[config.mk]
export PLATFORM = asap7
export DESIGN_NAME = button_event_arbiter_flat
export DESIGN_NICKNAME = d
export VERILOG_FILES = /design/src/rtl/batalha_pkg.sv /design/src/rtl/button_event_arbiter_if.sv /design/src/rtl/btn_repeat_timer.sv /design/src/rtl/button_event_arbiter.sv /design/src/flat_wrapper.sv
export SDC_FILE = /design/constraint.sdc
export NUM_CORES = 1
export LEC_CHECK = 0
export ABC_AREA = 1
export BUFFER_PORTS_ARGS = -buffer_cell BUFx2_ASAP7_75t_R
export CAP_MARGIN = 20
export CELL_PAD_IN_SITES_DETAIL_PLACEMENT = 1
export CELL_PAD_IN_SITES_GLOBAL_PLACEMENT = 1
export CORE_UTILIZATION = 50
export CORNER = BC
export DETAILED_ROUTE_END_ITERATION = 10
export PLACE_DENSITY_LB_ADDON = 0.3
export SYNTH_ARGS = -nofsm -noshare
export SYNTH_HDL_FRONTEND = slang
export SYNTH_SLANG_ARGS = --single-unit
[constraint.sdc]
# times in ps, capacitances in fF
create_clock -name clk -period 420 [get_ports clk]
set_clock_uncertainty 20 [all_clocks]
set_input_delay 105 -clock clk [delete_from_list [all_inputs] [get_ports clk]]
set_output_delay 105 -clock clk [all_outputs]
set_load 1 [all_outputs]
[src/rtl/batalha_pkg.sv]
// Shared constants for the game board: button indices, clock rate and
// auto-repeat defaults, plus the per-button repeat timer state encoding.
package batalha_pkg;

  localparam int N_BTN     = 5;
  localparam int BTN_UP    = 0;
  localparam int BTN_DOWN  = 1;
  localparam int BTN_LEFT  = 2;
  localparam int BTN_RIGHT = 3;
  localparam int BTN_FIRE  = 4;

  localparam int CLK_HZ = 25_000_000;

  // 500 ms before the first repeat, 150 ms between repeats
  localparam int REPEAT_DELAY_DEF  = CLK_HZ / 2;
  localparam int REPEAT_PERIOD_DEF = (CLK_HZ / 20) * 3;
  localparam int CNT_W_DEF         = 24;

  // Movement buttons repeat; FIRE only produces press events
  localparam logic [N_BTN-1:0] REPEAT_MASK_DEF = 5'b01111;

  typedef enum logic [1:0] {
    TMR_IDLE   = 2'd0,
    TMR_DELAY  = 2'd1,
    TMR_REPEAT = 2'd2
  } tmr_state_e;

endpackage

[src/rtl/button_event_arbiter_if.sv]
// Event channel from the button arbiter to the cursor/fire logic.
// The master produces events; the slave accepts them with evt_ready.
interface button_event_arbiter_if #(
  parameter int ID_W = 3
);
  logic            evt_valid;
  logic            evt_ready;
  logic [ID_W-1:0] evt_id;
  logic            evt_repeat;
  logic            evt_overrun;

  modport master (
    output evt_valid,
    output evt_id,
    output evt_repeat,
    output evt_overrun,
    input  evt_ready
  );

  modport slave (
    input  evt_valid,
    input  evt_id,
    input  evt_repeat,
    input  evt_overrun,
    output evt_ready
  );
endinterface

[src/rtl/btn_repeat_timer.sv]
// One button: rising-edge press detection and the hold-to-repeat timer.
// press and tick are single-cycle strobes decoded from registered state.
module btn_repeat_timer
  import batalha_pkg::*;
#(
  parameter int CNT_W         = 24,
  parameter int REPEAT_DELAY  = 12_500_000,
  parameter int REPEAT_PERIOD = 3_750_000,
  parameter bit REPEAT_EN     = 1'b1
) (
  input  logic clk,
  input  logic rst,
  input  logic btn,
  output logic press,
  output logic tick
);

  localparam logic [CNT_W-1:0] DELAY_LAST  = CNT_W'(REPEAT_DELAY - 1);
  localparam logic [CNT_W-1:0] PERIOD_LAST = CNT_W'(REPEAT_PERIOD - 1);

  tmr_state_e       state_q;
  logic [CNT_W-1:0] cnt_q;
  logic             btn_prev_q;

  // btn_prev resets high so a button held through reset must be released first
  assign press = btn & ~btn_prev_q;

  // A release in any state kills the tick for that cycle
  assign tick = btn & (((state_q == TMR_DELAY)  && (cnt_q == DELAY_LAST)) ||
                       ((state_q == TMR_REPEAT) && (cnt_q == PERIOD_LAST)));

  // Edge history plus IDLE -> DELAY -> REPEAT hold timer
  always_ff @(posedge clk) begin
    if (rst) begin
      btn_prev_q <= 1'b1;
      state_q    <= TMR_IDLE;
      cnt_q      <= '0;
    end else begin
      btn_prev_q <= btn;
      if (!btn || !REPEAT_EN) begin
        state_q <= TMR_IDLE;
        cnt_q   <= '0;
      end else begin
        unique case (state_q)
          TMR_IDLE: begin
            if (press) begin
              state_q <= TMR_DELAY;
              cnt_q   <= '0;
            end
          end
          TMR_DELAY: begin
            if (cnt_q == DELAY_LAST) begin
              state_q <= TMR_REPEAT;
              cnt_q   <= '0;
            end else begin
              cnt_q <= cnt_q + 1'b1;
            end
          end
          TMR_REPEAT: begin
            if (cnt_q == PERIOD_LAST) cnt_q <= '0;
            else                      cnt_q <= cnt_q + 1'b1;
          end
          default: begin
            state_q <= TMR_IDLE;
            cnt_q   <= '0;
          end
        endcase
      end
    end
  end

endmodule

[src/rtl/button_event_arbiter.sv]
// Collects press/repeat events from all buttons into a pending set and
// hands them out round-robin on one valid/ready channel.
module button_event_arbiter
  import batalha_pkg::*;
#(
  parameter int               N_BTN         = batalha_pkg::N_BTN,
  parameter int               CNT_W         = CNT_W_DEF,
  parameter int               REPEAT_DELAY  = REPEAT_DELAY_DEF,
  parameter int               REPEAT_PERIOD = REPEAT_PERIOD_DEF,
  parameter logic [N_BTN-1:0] REPEAT_MASK   = REPEAT_MASK_DEF
) (
  input  logic                  clk,
  input  logic                  rst,
  input  logic [N_BTN-1:0]      btn_stable,
  button_event_arbiter_if.master evt
);

  localparam int ID_W = (N_BTN > 1) ? $clog2(N_BTN) : 1;

  logic [N_BTN-1:0] press, tick, set, busy, granted, pend_live, coalesce;
  logic [N_BTN-1:0] pend_q, pend_d, pend_rpt_q, pend_rpt_d;
  logic [ID_W-1:0]  rr_q, rr_d, id_q, id_d, grant_idx, cand;
  logic             valid_q, valid_d, rpt_q, rpt_d, overrun_q, overrun_d;
  logic             grant_found, load;

  genvar gi;
  generate
    for (gi = 0; gi < N_BTN; gi++) begin : g_btn
      btn_repeat_timer #(
        .CNT_W        (CNT_W),
        .REPEAT_DELAY (REPEAT_DELAY),
        .REPEAT_PERIOD(REPEAT_PERIOD),
        .REPEAT_EN    (REPEAT_MASK[gi])
      ) u_timer (
        .clk  (clk),
        .rst  (rst),
        .btn  (btn_stable[gi]),
        .press(press[gi]),
        .tick (tick[gi])
      );

      assign set[gi]       = press[gi] | tick[gi];
      // Event for this button sitting unaccepted in the output register
      assign busy[gi]      = valid_q && !evt.evt_ready && (id_q == ID_W'(gi));
      assign granted[gi]   = load && (grant_idx == ID_W'(gi));
      // Pending entry that survives this cycle's grant
      assign pend_live[gi] = pend_q[gi] && !granted[gi];
      assign coalesce[gi]  = set[gi] && (pend_live[gi] || busy[gi]);
    end
  endgenerate

  // Round-robin: first pending index after the last grant, wrapping
  always_comb begin
    grant_found = 1'b0;
    grant_idx   = rr_q;
    cand        = rr_q;
    for (int k = 1; k <= N_BTN; k++) begin
      cand = ID_W'((int'(rr_q) + k) % N_BTN);
      if (!grant_found && pend_q[cand]) begin
        grant_found = 1'b1;
        grant_idx   = cand;
      end
    end
  end

  assign load = (!valid_q || evt.evt_ready) && grant_found;

  // Pending set update: a new event beats a same-cycle grant; repeats never mask a press
  always_comb begin
    pend_d     = pend_q;
    pend_rpt_d = pend_rpt_q;
    for (int i = 0; i < N_BTN; i++) begin
      if (set[i] && pend_live[i]) begin
        pend_d[i]     = 1'b1;
        pend_rpt_d[i] = pend_rpt_q[i] & ~press[i];
      end else if (set[i] && busy[i]) begin
        // Same event already on the bus and stalled: fold it in
        pend_d[i] = 1'b0;
      end else if (set[i]) begin
        pend_d[i]     = 1'b1;
        pend_rpt_d[i] = ~press[i];
      end else begin
        pend_d[i] = pend_live[i];
      end
    end
    overrun_d = |coalesce;
  end

  // Output register and round-robin pointer; fields only change on load
  always_comb begin
    valid_d = valid_q;
    id_d    = id_q;
    rpt_d   = rpt_q;
    rr_d    = rr_q;
    if (load) begin
      valid_d = 1'b1;
      id_d    = grant_idx;
      rpt_d   = pend_rpt_q[grant_idx];
      rr_d    = grant_idx;
    end else if (evt.evt_ready) begin
      valid_d = 1'b0;
    end
  end

  // State registers
  always_ff @(posedge clk) begin
    if (rst) begin
      pend_q     <= '0;
      pend_rpt_q <= '0;
      valid_q    <= 1'b0;
      id_q       <= '0;
      rpt_q      <= 1'b0;
      overrun_q  <= 1'b0;
      rr_q       <= ID_W'(N_BTN - 1);
    end else begin
      pend_q     <= pend_d;
      pend_rpt_q <= pend_rpt_d;
      valid_q    <= valid_d;
      id_q       <= id_d;
      rpt_q      <= rpt_d;
      overrun_q  <= overrun_d;
      rr_q       <= rr_d;
    end
  end

  assign evt.evt_valid   = valid_q;
  assign evt.evt_id      = id_q;
  assign evt.evt_repeat  = rpt_q;
  assign evt.evt_overrun = overrun_q;

endmodule
[src/flat_wrapper.sv]
// flat-port wrapper written by rule: the top's interface ports become plain ports
module button_event_arbiter_flat import batalha_pkg::*;
#(
  parameter int               N_BTN         = batalha_pkg::N_BTN,
  parameter int               CNT_W         = CNT_W_DEF,
  parameter int               REPEAT_DELAY  = REPEAT_DELAY_DEF,
  parameter int               REPEAT_PERIOD = REPEAT_PERIOD_DEF,
  parameter logic [N_BTN-1:0] REPEAT_MASK   = REPEAT_MASK_DEF
)
  (clk, rst, btn_stable, evt_evt_valid, evt_evt_id, evt_evt_repeat, evt_evt_overrun, evt_evt_ready);
  button_event_arbiter_if evt_i ();
  input  logic clk;
  input  logic rst;
  input  logic [N_BTN-1:0] btn_stable;
  output wire logic [$bits(evt_i.evt_valid)-1:0] evt_evt_valid;
  output wire logic [$bits(evt_i.evt_id)-1:0] evt_evt_id;
  output wire logic [$bits(evt_i.evt_repeat)-1:0] evt_evt_repeat;
  output wire logic [$bits(evt_i.evt_overrun)-1:0] evt_evt_overrun;
  input wire logic [$bits(evt_i.evt_ready)-1:0] evt_evt_ready;
  assign evt_evt_valid = evt_i.evt_valid;
  assign evt_evt_id = evt_i.evt_id;
  assign evt_evt_repeat = evt_i.evt_repeat;
  assign evt_evt_overrun = evt_i.evt_overrun;
  assign evt_i.evt_ready = evt_evt_ready;
  button_event_arbiter #(.N_BTN(N_BTN), .CNT_W(CNT_W), .REPEAT_DELAY(REPEAT_DELAY), .REPEAT_PERIOD(REPEAT_PERIOD), .REPEAT_MASK(REPEAT_MASK)) u_core (.clk(clk), .rst(rst), .btn_stable(btn_stable), .evt(evt_i));
endmodule
==> results of run 1 <==
-- cell families after synthesis --
| group | count (synthesis) | share of synthesized area (%) |
|---|---|---|
| buffers and inverters | 216 | 9.07 |
| AND/OR/NAND/NOR | 471 | 38.4 |
| flip-flops | 126 | 31.8 |
| AO/OA/AOI/OAI | 195 | 18.6 |
| XOR/XNOR | 15 | 2.08 |
-- flip-flops by register name, summed over array words and instances (netlist names) --
| name | cells |
|---|---|
| u_core.evt.evt_id | 3 |
| u_core.evt.evt_overrun | 1 |
| u_core.evt.evt_repeat | 1 |
| u_core.evt.evt_valid | 1 |
| u_core.g_btn.u_timer.btn_prev_q | 5 |
| u_core.g_btn.u_timer.cnt_q | 96 |
| u_core.g_btn.u_timer.state_q | 8 |
| u_core.pend_q | 5 |
| u_core.pend_rpt_q | 5 |
| u_core.rr_q | 1 |
-- power breakdown --
part           internal (uW)  switching, uW
combinational            344            705
sequential               486           27.0
clock                    391            197
-- placed cells by master (no fill, tap or decap), types with 2 or more instances in the layout --
cell,synthesis,final
OR2x2,2,2
AND5x1,10,10
BUFx6f,2,2
NOR2x1,145,145
BUFx4f,0,2
AND3x1,84,84
NAND2x2,5,5
OA21x2,46,46
AO21x1,45,45
AND2x2,62,62
OA211x2,4,4
BUFx10,0,16
NOR3x1,9,9
INVx1,191,191
OR3x1,2,2
OR4x1,12,12
OAI21x1,36,36
BUFx3,0,12
INVx3,1,4
AND4x1,13,13
BUFx2,16,15
DFFHQNx1,126,126
XOR2x2,13,13
AOI21x1,50,50
INVx2,4,4
NAND3x1,9,9
AOI211x1,11,11
NOR2x2,4,4
NAND2x1,104,104
OR5x1,7,7
XNOR2x2,2,2
BUFx24,0,2
BUFx12,0,5
NAND3x2,2,2
-- metrics by stage --
stage | util, % | setup slack [ps] | cells | cell area, um^2
finish | 55.8 | 21.8 | 1173 | 125
global route | 55.8 | 5.97 | 1173 | 125
CTS | 55.8 | 20.3 | 1173 | 125
detailed placement | 53.1 | 11.4 | 1141 | 119
global placement | 53.1 | 18.7 | 1141 | 119
floorplan | - | 38.7 | 1023 | 115
-- final cells by class --
cell class | instances | area share, %
Multi-Input combinational cell | 681 | 54.4
Tap cell | 110 | 2.56
Timing Repair Buffer | 27 | 1.83
Clock inverter | 4 | 0.267
Inverter | 197 | 6.98
Clock buffer | 28 | 4.62
Sequential cell | 126 | 29.3
-- per-layer routing --
layer	up-vias	share of wire, %	global-route usage, %
M6	0	0	0
M1	3338	-	-
M3	214	52	19.0
M5	0	1.3	1.85
M4	31	4.5	1.78
M2	4360	43	20.4
M7	-	0	0
-- final timing paths --
path	start	to
hold / removal	u_core.g_btn[1].u_timer.cnt_q[18]	u_core.g_btn[1].u_timer.cnt_q[18]
setup reg to reg	u_core.rr_q[2]	u_core.evt.evt_overrun
setup / recovery	u_core.rr_q[2]	u_core.evt.evt_overrun
hold reg to reg	u_core.g_btn[1].u_timer.cnt_q[18]	u_core.g_btn[1].u_timer.cnt_q[18]
==> results.sh, run 1 <==
export IMPL_wl_m2_um=896
export IMPL_clk_latency_ps=67
export IMPL_period_needed_ps=398
export IMPL_crit_arrival_ps=429
export IMPL_r2r_setup_slack_ps=22
export IMPL_crit_path_top_delay_cell="DFFHQNx1"
export IMPL_total_power_uw=2150
export IMPL_p_leak_uw=0.0781
export IMPL_fp_row_count=55
export IMPL_detail_route_iter0_violations=102
export IMPL_hold_class="reg -> reg"
export IMPL_cts_sinks=126
export IMPL_rsz0062_at_grt="no"
export IMPL_max_freq_mhz=2510
export IMPL_drv_slew=0
export IMPL_track_usage_pct=8.91
export IMPL_crit_type="reg -> reg"
export IMPL_area_delta_synth_final_pct=8.57
export IMPL_setup_viol_count_final=0
export IMPL_crit_path_end_kind="flip-flop"
export IMPL_status="finished, final reports clean"
export IMPL_vias_per_cell=6.77
export IMPL_synth_nets=1031
export IMPL_synth_distinct_cells=35
export IMPL_ctsResizeCount=0
export IMPL_route_m4_wl_um=95
export IMPL_period_share_pct=94.8
export IMPL_yosys_top_cells_count="191 x INVx1, 145 x NOR2x1, 126 x DFFHQNx1, 104 x NAND2x1, 84 x AND3x1"
export IMPL_grt_overflow=0
export IMPL_yosysWarnings=1
export IMPL_ir_worst_vdd_mv=7.39
export IMPL_routed_wl_m3_um=1090
export IMPL_ys_seq_area_share_pct=31.8
export IMPL_gp_congestion=0.577
export IMPL_path_clk_slew_ps=12
export IMPL_fin_hold_ws_ps=19.3
export IMPL_worst_slew_pin_slew_ps=109
export IMPL_slew_limit_headroom_pct=65.8
export IMPL_wire_per_inst_um=1.80
export IMPL_power_density_nw_per_um2=17100
export IMPL_cpLargestDelayFamily="simple AND/OR/NAND/NOR gates"
export IMPL_core_area_um2=225
export IMPL_pin_count=14
export IMPL_hold_viol=0
export IMPL_required_ps=451
export IMPL_nets=1058
export IMPL_max_cap_violations=0
export IMPL_portBuffers=13
export IMPL_grt_max_degree=25
export IMPL_multi_input_area_um2=68.3
export IMPL_grt_pass1_wl_um=3560
export IMPL_yosys_area_top_type="DFFHQNx1"
export IMPL_cts_tree="built"
export IMPL_r2r_cells=17
export IMPL_drive_gt1_share_pct=19.4
export IMPL_fin_tns_setup_ps=0
export IMPL_root_buffer="BUFx4"
export IMPL_synth_area_um2=115
export IMPL_path_buf_inv=3
export IMPL_nFillCells=1676
export IMPL_die_h_um=17.2
export IMPL_vias=7943
export IMPL_avgSynthCellArea_um2=0.113
export IMPL_cp_depth=17
export IMPL_synthTopCellsByArea="DFFHQNx1 32%, NOR2x1 11%, NAND2x1 7.9%, INVx1 7.2%, AND3x1 6.4%"
export IMPL_cts_htree_levels=4
export IMPL_ys_seq_elements=126
export IMPL_cts_setup_buffers=0
export IMPL_first_global_vias=7897
export IMPL_dieArea_um2=296
export IMPL_dieWidth_um=17.2
export IMPL_hpwl_um=1640
export IMPL_drtAntennaViolNets=0
export IMPL_min_path_cells=1
export IMPL_cp_cell_sequence="INVx2 -> NAND2x1 -> INVx1 -> AO21x1 -> AOI21x1 -> AOI21x1 -> INVx1 -> NOR3x1 -> NAND2x1 -> NAND2x1 -> OAI21x1 -> NOR2x2 -> AOI21x1 -> NAND2x2 -> NAND2x1 -> NOR2x1 -> AOI21x1"
export IMPL_drc=0
export IMPL_first_pass_iters=4
export IMPL_final_seq_area_um2=36.7
export IMPL_clockBufferDepth=2
export IMPL_ys_flop_type="DFFHQNx1"
export IMPL_async_flop_share_pct=0
export IMPL_max_stage_delay_ps=67
export IMPL_start_util_pct=51.4
export IMPL_cts_hold_buffers_added=0
export IMPL_synth_most_common_cell="INVx1"
export IMPL_synth_top_area_share_pct=31.8
export IMPL_path_max_fanout=9
export IMPL_cts_buffers=17
export IMPL_wl_um=2110
export IMPL_antennaDiodeCount=0
export IMPL_critPathLaunchType="flip-flop"
export IMPL_netlist_instances=1023
Note: power is estimated with default switching activity, not from simulation.
==> run 2: changes to the inputs <==
CORE_UTILIZATION = 30   (was 50)
==> results.sh, run 2 (synthesis gave the netlist of run 1 again) <==
export IMPL_status="finished, final reports clean"
export IMPL_wire_per_inst_um=1.82
export IMPL_cp_cell_sequence="BUFx3 -> AOI21x1 -> NAND2x1 -> NAND2x1 -> INVx1 -> NAND2x1 -> NAND2x1 -> AOI21x1 -> INVx1 -> NOR3x1 -> NAND2x1 -> NAND2x1 -> OAI21x1 -> NOR2x2 -> AOI21x1 -> NAND2x2 -> NAND2x1 -> NOR2x1 -> AOI21x1"
export IMPL_drive_gt1_share_pct=19.7
export IMPL_crit_end="u_core.evt.evt_overrun"
export IMPL_r2r_setup_slack_ps=21
export IMPL_first_global_vias=7803
export IMPL_hold_class="reg -> reg"
export IMPL_drtAntennaViolNets=0
export IMPL_cpMostUsedCell="NAND2x1"
export IMPL_hpwl_um=1740
export IMPL_cts_sinks=126
export IMPL_dieWidth_um=21.6
export IMPL_period_needed_ps=399
export IMPL_ctsResizeCount=0
export IMPL_die_h_um=21.6
export IMPL_regMostFlops="u_core.g_btn.u_timer.cnt_q"
export IMPL_antennaDiodeCount=0
export IMPL_fp_row_count=72
export IMPL_setup_viol_count_final=0
export IMPL_total_power_uw=2190
export IMPL_nets=1062
export IMPL_min_path_cells=1
export IMPL_root_buffer="BUFx4"
export IMPL_postPlaceCellArea_um2=120
export IMPL_grt_max_degree=25
export IMPL_place_ws_ps=20.2
export IMPL_maxUsedRoutingLayer="M5"
export IMPL_wl_m2_um=1020
export IMPL_core_area_um2=380
export IMPL_final_area_um2=127
export IMPL_cts_htree_levels=4
export IMPL_route_m4_wl_um=68
export IMPL_rsz0062_at_grt="no"
export IMPL_r2r_cells=19
export IMPL_cts_tree="built"
export IMPL_wl_um=2210
export IMPL_slew_limit_headroom_pct=66.5
export IMPL_drc=0
export IMPL_gp_congestion=0.560
export IMPL_pin_count=14
export IMPL_max_stage_delay_ps=62
export IMPL_largest_register_ffs=96
export IMPL_start_util_pct=30.4
export IMPL_routed_wl_m3_um=1090
export IMPL_detail_route_iter0_violations=94
export IMPL_ir_worst_vdd_mv=5.27
export IMPL_path_clk_slew_ps=11
export IMPL_max_freq_mhz=2500
export IMPL_cp_depth=19
export IMPL_portBuffers=13
export IMPL_cts_setup_buffers=0
export IMPL_r2r_end="u_core.evt.evt_overrun"
export IMPL_stdcell_count=1211
export IMPL_critPathLaunch="u_core.evt.evt_id[0]"
export IMPL_p_leak_uw=0.0790
export IMPL_crit_path_end_kind="flip-flop"
export IMPL_cts_hold_buffers_added=0
export IMPL_power_density_nw_per_um2=17200
export IMPL_path_max_fanout=8
export IMPL_final_common_cell="INVx1"
export IMPL_period_share_pct=95.1
export IMPL_final_cell_mix="191 x INVx1, 145 x NOR2x1, 126 x DFFHQNx1, 104 x NAND2x1, 84 x AND3x1"
export IMPL_grt_overflow=0
export IMPL_worst_slew_pin_slew_ps=107
export IMPL_max_cap_violations=0
export IMPL_track_usage_pct=6.04
export IMPL_area_delta_synth_final_pct=10.1
export IMPL_cts_buffers=17
export IMPL_reg_top3="u_core.g_btn.u_timer.cnt_q x96, u_core.g_btn.u_timer.state_q x8"
export IMPL_path_buf_inv=3
export IMPL_dieArea_um2=467
export IMPL_fin_ws_ps=20.5
export IMPL_grt_pass1_wl_um=3630
export IMPL_first_pass_iters=4
export IMPL_r2r_start="u_core.evt.evt_id[0]"
export IMPL_critPathLaunchType="flip-flop"
export IMPL_crit_type="reg -> reg"
export IMPL_hold_viol=0
export IMPL_clk_latency_ps=63
export IMPL_vias=7713
export IMPL_cpLargestDelayFamily="simple AND/OR/NAND/NOR gates"
export IMPL_fin_tns_setup_ps=0
export IMPL_vias_per_cell=6.37
export IMPL_crit_path_top_delay_cell="DFFHQNx1"
export IMPL_dp_cells=1179
export IMPL_crit_arrival_ps=431
export IMPL_required_ps=452
export IMPL_drv_slew=0
export IMPL_clockBufferDepth=2
==> run 2: cell count changes in the layout (fill, tap and decap cells not counted) <==
cell	previous run	this run
BUFx3	12	18
INVx6	1	0
BUFx12	5	4
BUFx6f	2	0
BUFx24	2	4
==> run 2: stage by stage <==
stage	hold WS [ps]	utilization (%)
6_report	20.2	33.5
5_1_grt	21.4	33.5
4_1_cts	21.0	33.5
3_5_place_dp	20.2	31.7
3_3_place_gp	20.1	31.7
2_1_floorplan	17.8	-
==> run 2: power by group <==
group	switching, uW	total, uW	internal (uW)
logic	711	1050	337
clock network	198	633	436
registers	25.1	511	486
total	934	2190	1260
==> run 2: area by class of cell <==
type	count	area (um^2)
fill	2283	253
multi-input combinational	681	68.3
sequential	126	36.7
inverter	197	8.75
clock buffer	29	6.43
tap	144	4.20
timing repair buffer	31	2.52
clock inverter	3	0.219
==> run 2: how the worst min path moves through the flow <==
stage                                      startpoint                           endpoint
detailed placement   u_core.g_btn[2].u_timer.cnt_q[2]   u_core.g_btn[2].u_timer.cnt_q[2]
floorplan           u_core.g_btn[1].u_timer.cnt_q[18]  u_core.g_btn[1].u_timer.cnt_q[18]
global placement     u_core.g_btn[2].u_timer.cnt_q[2]   u_core.g_btn[2].u_timer.cnt_q[2]
finish              u_core.g_btn[1].u_timer.cnt_q[18]  u_core.g_btn[1].u_timer.cnt_q[18]
CTS                 u_core.g_btn[1].u_timer.cnt_q[18]  u_core.g_btn[1].u_timer.cnt_q[18]
global route         u_core.g_btn[2].u_timer.cnt_q[2]   u_core.g_btn[2].u_timer.cnt_q[2]
==> run 2: routing by layer <==
layer	up-vias	global-route usage (%)
M4	32	1.48
M2	4203	14.1
M1	3346	-
M6	0	0
M7	-	0
M5	0	1.40
M3	132	12.3
==> run 2: worst register-to-register path, stage delays in order, from the launching register on <==
cell	delay, ps
DFFHQNx1	62
BUFx3	26
AOI21x1	14
NAND2x1	13
NAND2x1	15
INVx1	16
NAND2x1	9
NAND2x1	13
AOI21x1	14
INVx1	23
NOR3x1	33
NAND2x1	17
NAND2x1	9
OAI21x1	19
NOR2x2	21
AOI21x1	23
NAND2x2	11
NAND2x1	12
NOR2x1	9
AOI21x1	9
==> run 3: changes to the inputs <==
CELL_PAD_IN_SITES_DETAIL_PLACEMENT = 0   (was 1)
CORE_ASPECT_RATIO = 1.1   (was unset)
==> results.sh, run 3 (synthesis gave the netlist of run 1 again) <==
export IMPL_status="finished, final reports clean"
export IMPL_worst_slew_pin_slew_ps=98.8
export IMPL_portBuffers=13
export IMPL_total_power_uw=2250
export IMPL_fin_tns_setup_ps=0
export IMPL_hpwl_um=1620
export IMPL_cts_buffers=17
export IMPL_path_clk_slew_ps=11
export IMPL_drv_slew=0
export IMPL_crit_path_end_kind="flip-flop"
export IMPL_period_needed_ps=396
export IMPL_core_area_um2=377
export IMPL_antennaDiodeCount=0
export IMPL_final_cell_mix="191 x INVx1, 145 x NOR2x1, 125 x DFFHQNx1, 104 x NAND2x1, 84 x AND3x1"
export IMPL_drc=0
export IMPL_clk_latency_ps=64
export IMPL_drtAntennaViolNets=0
export IMPL_dieWidth_um=20.7
export IMPL_final_util_pct=33.9
export IMPL_gp_congestion=0.559
export IMPL_setup_viol_count_final=0
export IMPL_vias_per_cell=6.31
export IMPL_clockBufferDepth=2
export IMPL_seqPwrFrac_pct=22.8
export IMPL_die_h_um=22.6
export IMPL_crit_arrival_ps=425
export IMPL_reg_top3="u_core.g_btn.u_timer.cnt_q x96, u_core.g_btn.u_timer.state_q x8"
export IMPL_nets=1066
export IMPL_largest_register_ffs=96
export IMPL_path_max_fanout=7
export IMPL_p_sw_uw=936
export IMPL_grt_max_degree=25
export IMPL_power_density_nw_per_um2=17600
export IMPL_ir_worst_vdd_mv=4.81
export IMPL_power_share_switching_pct=41.7
export IMPL_first_pass_iters=4
export IMPL_rsz0062_at_grt="no"
export IMPL_max_cap_violations=0
export IMPL_max_freq_mhz=2520
export IMPL_detail_route_iter0_violations=163
export IMPL_grt_pass1_wl_um=3420
export IMPL_first_global_vias=7378
export IMPL_final_common_cell="INVx1"
export IMPL_grt_overflow=0
export IMPL_cts_htree_levels=4
export IMPL_track_usage_pct=5.59
export IMPL_power_internal_uw=1310
export IMPL_hold_viol=0
export IMPL_cts_sinks=126
export IMPL_power_frac_clock_pct=29.6
export IMPL_critPathLaunchType="flip-flop"
export IMPL_cts_tree="built"
export IMPL_dieArea_um2=467
export IMPL_p_leak_uw=0.0799
export IMPL_crit_type="reg -> reg"
export IMPL_pin_count=14
export IMPL_area_delta_synth_final_pct=10.9
export IMPL_root_buffer="BUFx4"
export IMPL_fp_row_count=75
export IMPL_place_ws_ps=20.2
export IMPL_drive_gt1_share_pct=19.9
export IMPL_slew_limit_headroom_pct=69.1
export IMPL_vias=7687
export IMPL_wl_um=2080
export IMPL_hold_class="reg -> reg"
export IMPL_combPwrFrac_pct=47.7
export IMPL_fin_ws_ps=23.7
export IMPL_required_ps=449
export IMPL_wire_per_inst_um=1.71
export IMPL_period_share_pct=94.4
export IMPL_start_util_pct=30.6
export IMPL_regMostFlops="u_core.g_btn.u_timer.cnt_q"
-- run 3: layout make-up --
type | instances | area (um^2)
fillers | 1864 | 249
multi-input cells | 681 | 68.3
flip-flops and latches | 126 | 36.8
inverters | 197 | 8.75
clock buffers | 28 | 6.84
well taps | 150 | 4.37
repair buffers | 35 | 2.93
clock inverters | 2 | 0.146
-- run 3: worst paths after layout --
kind | startpoint | to | slack, ps | cells after the start
hold / removal | u_core.g_btn[1].u_timer.cnt_q[2] | u_core.g_btn[1].u_timer.cnt_q[2] | 20 | 1
hold reg to reg | u_core.g_btn[1].u_timer.cnt_q[2] | u_core.g_btn[1].u_timer.cnt_q[2] | 20 | 1
setup / recovery | u_core.evt.evt_id[1] | u_core.evt.evt_overrun | 24 | 19
setup reg to reg | u_core.evt.evt_id[1] | u_core.evt.evt_overrun | 24 | 19
-- run 3: critical path, cell delays in order (launching register included) --
cell and delay (ps):
DFFHQNx1 57, BUFx3 27, NOR2x1 16, NAND2x1 11
NAND2x1 15, INVx1 15, NAND2x1 9, NAND2x1 12
AOI21x1 14, INVx1 23, NOR3x1 32, NAND2x1 16
NAND2x1 9, OAI21x1 19, NOR2x2 21, AOI21x1 22
NAND2x2 11, NAND2x1 12, NOR2x1 9, AOI21x1 9
-- run 3: metal layers --
layer / wire length [um] / global-route usage [%] / up-vias
M1: - / - / 3353
M2: 926 / 12.9 / 4128
M3: 1050 / 11.5 / 176
M4: 67 / 1.22 / 30
M5: 38 / 1.51 / 0
M6: 0 / 0 / 0
M7: 0 / 0 / -
-- run 3: repair_timing --
item | 4_1_cts | 5_1_grt
setup endpoints to repair | 0 | 1
resized for setup | 0 | 1
setup buffers | 0 | 2
hold buffers | 0 | 0
-- run 3: through the flow --
| step | hold slack (ps) | cells | cell area (um^2) |
|---|---|---|---|
| 2_1_floorplan | 17.8 | 1023 | 115 |
| 3_3_place_gp | 20.0 | 1187 | 121 |
| 3_5_place_dp | 19.7 | 1187 | 121 |
| 4_1_cts | 20.4 | 1217 | 128 |
| 5_1_grt | 22.2 | 1219 | 128 |
| 6_report | 20.3 | 1219 | 128 |
-- run 3: power groups by stage --
stage	sequential [uW]	clock (uW)	combinational (uW)
3_5_place_dp	526	0	1050
4_1_cts	512	675	1060
3_3_place_gp	525	0	1060
2_1_floorplan	512	0	938
5_1_grt	513	690	1120
6_report	512	665	1070
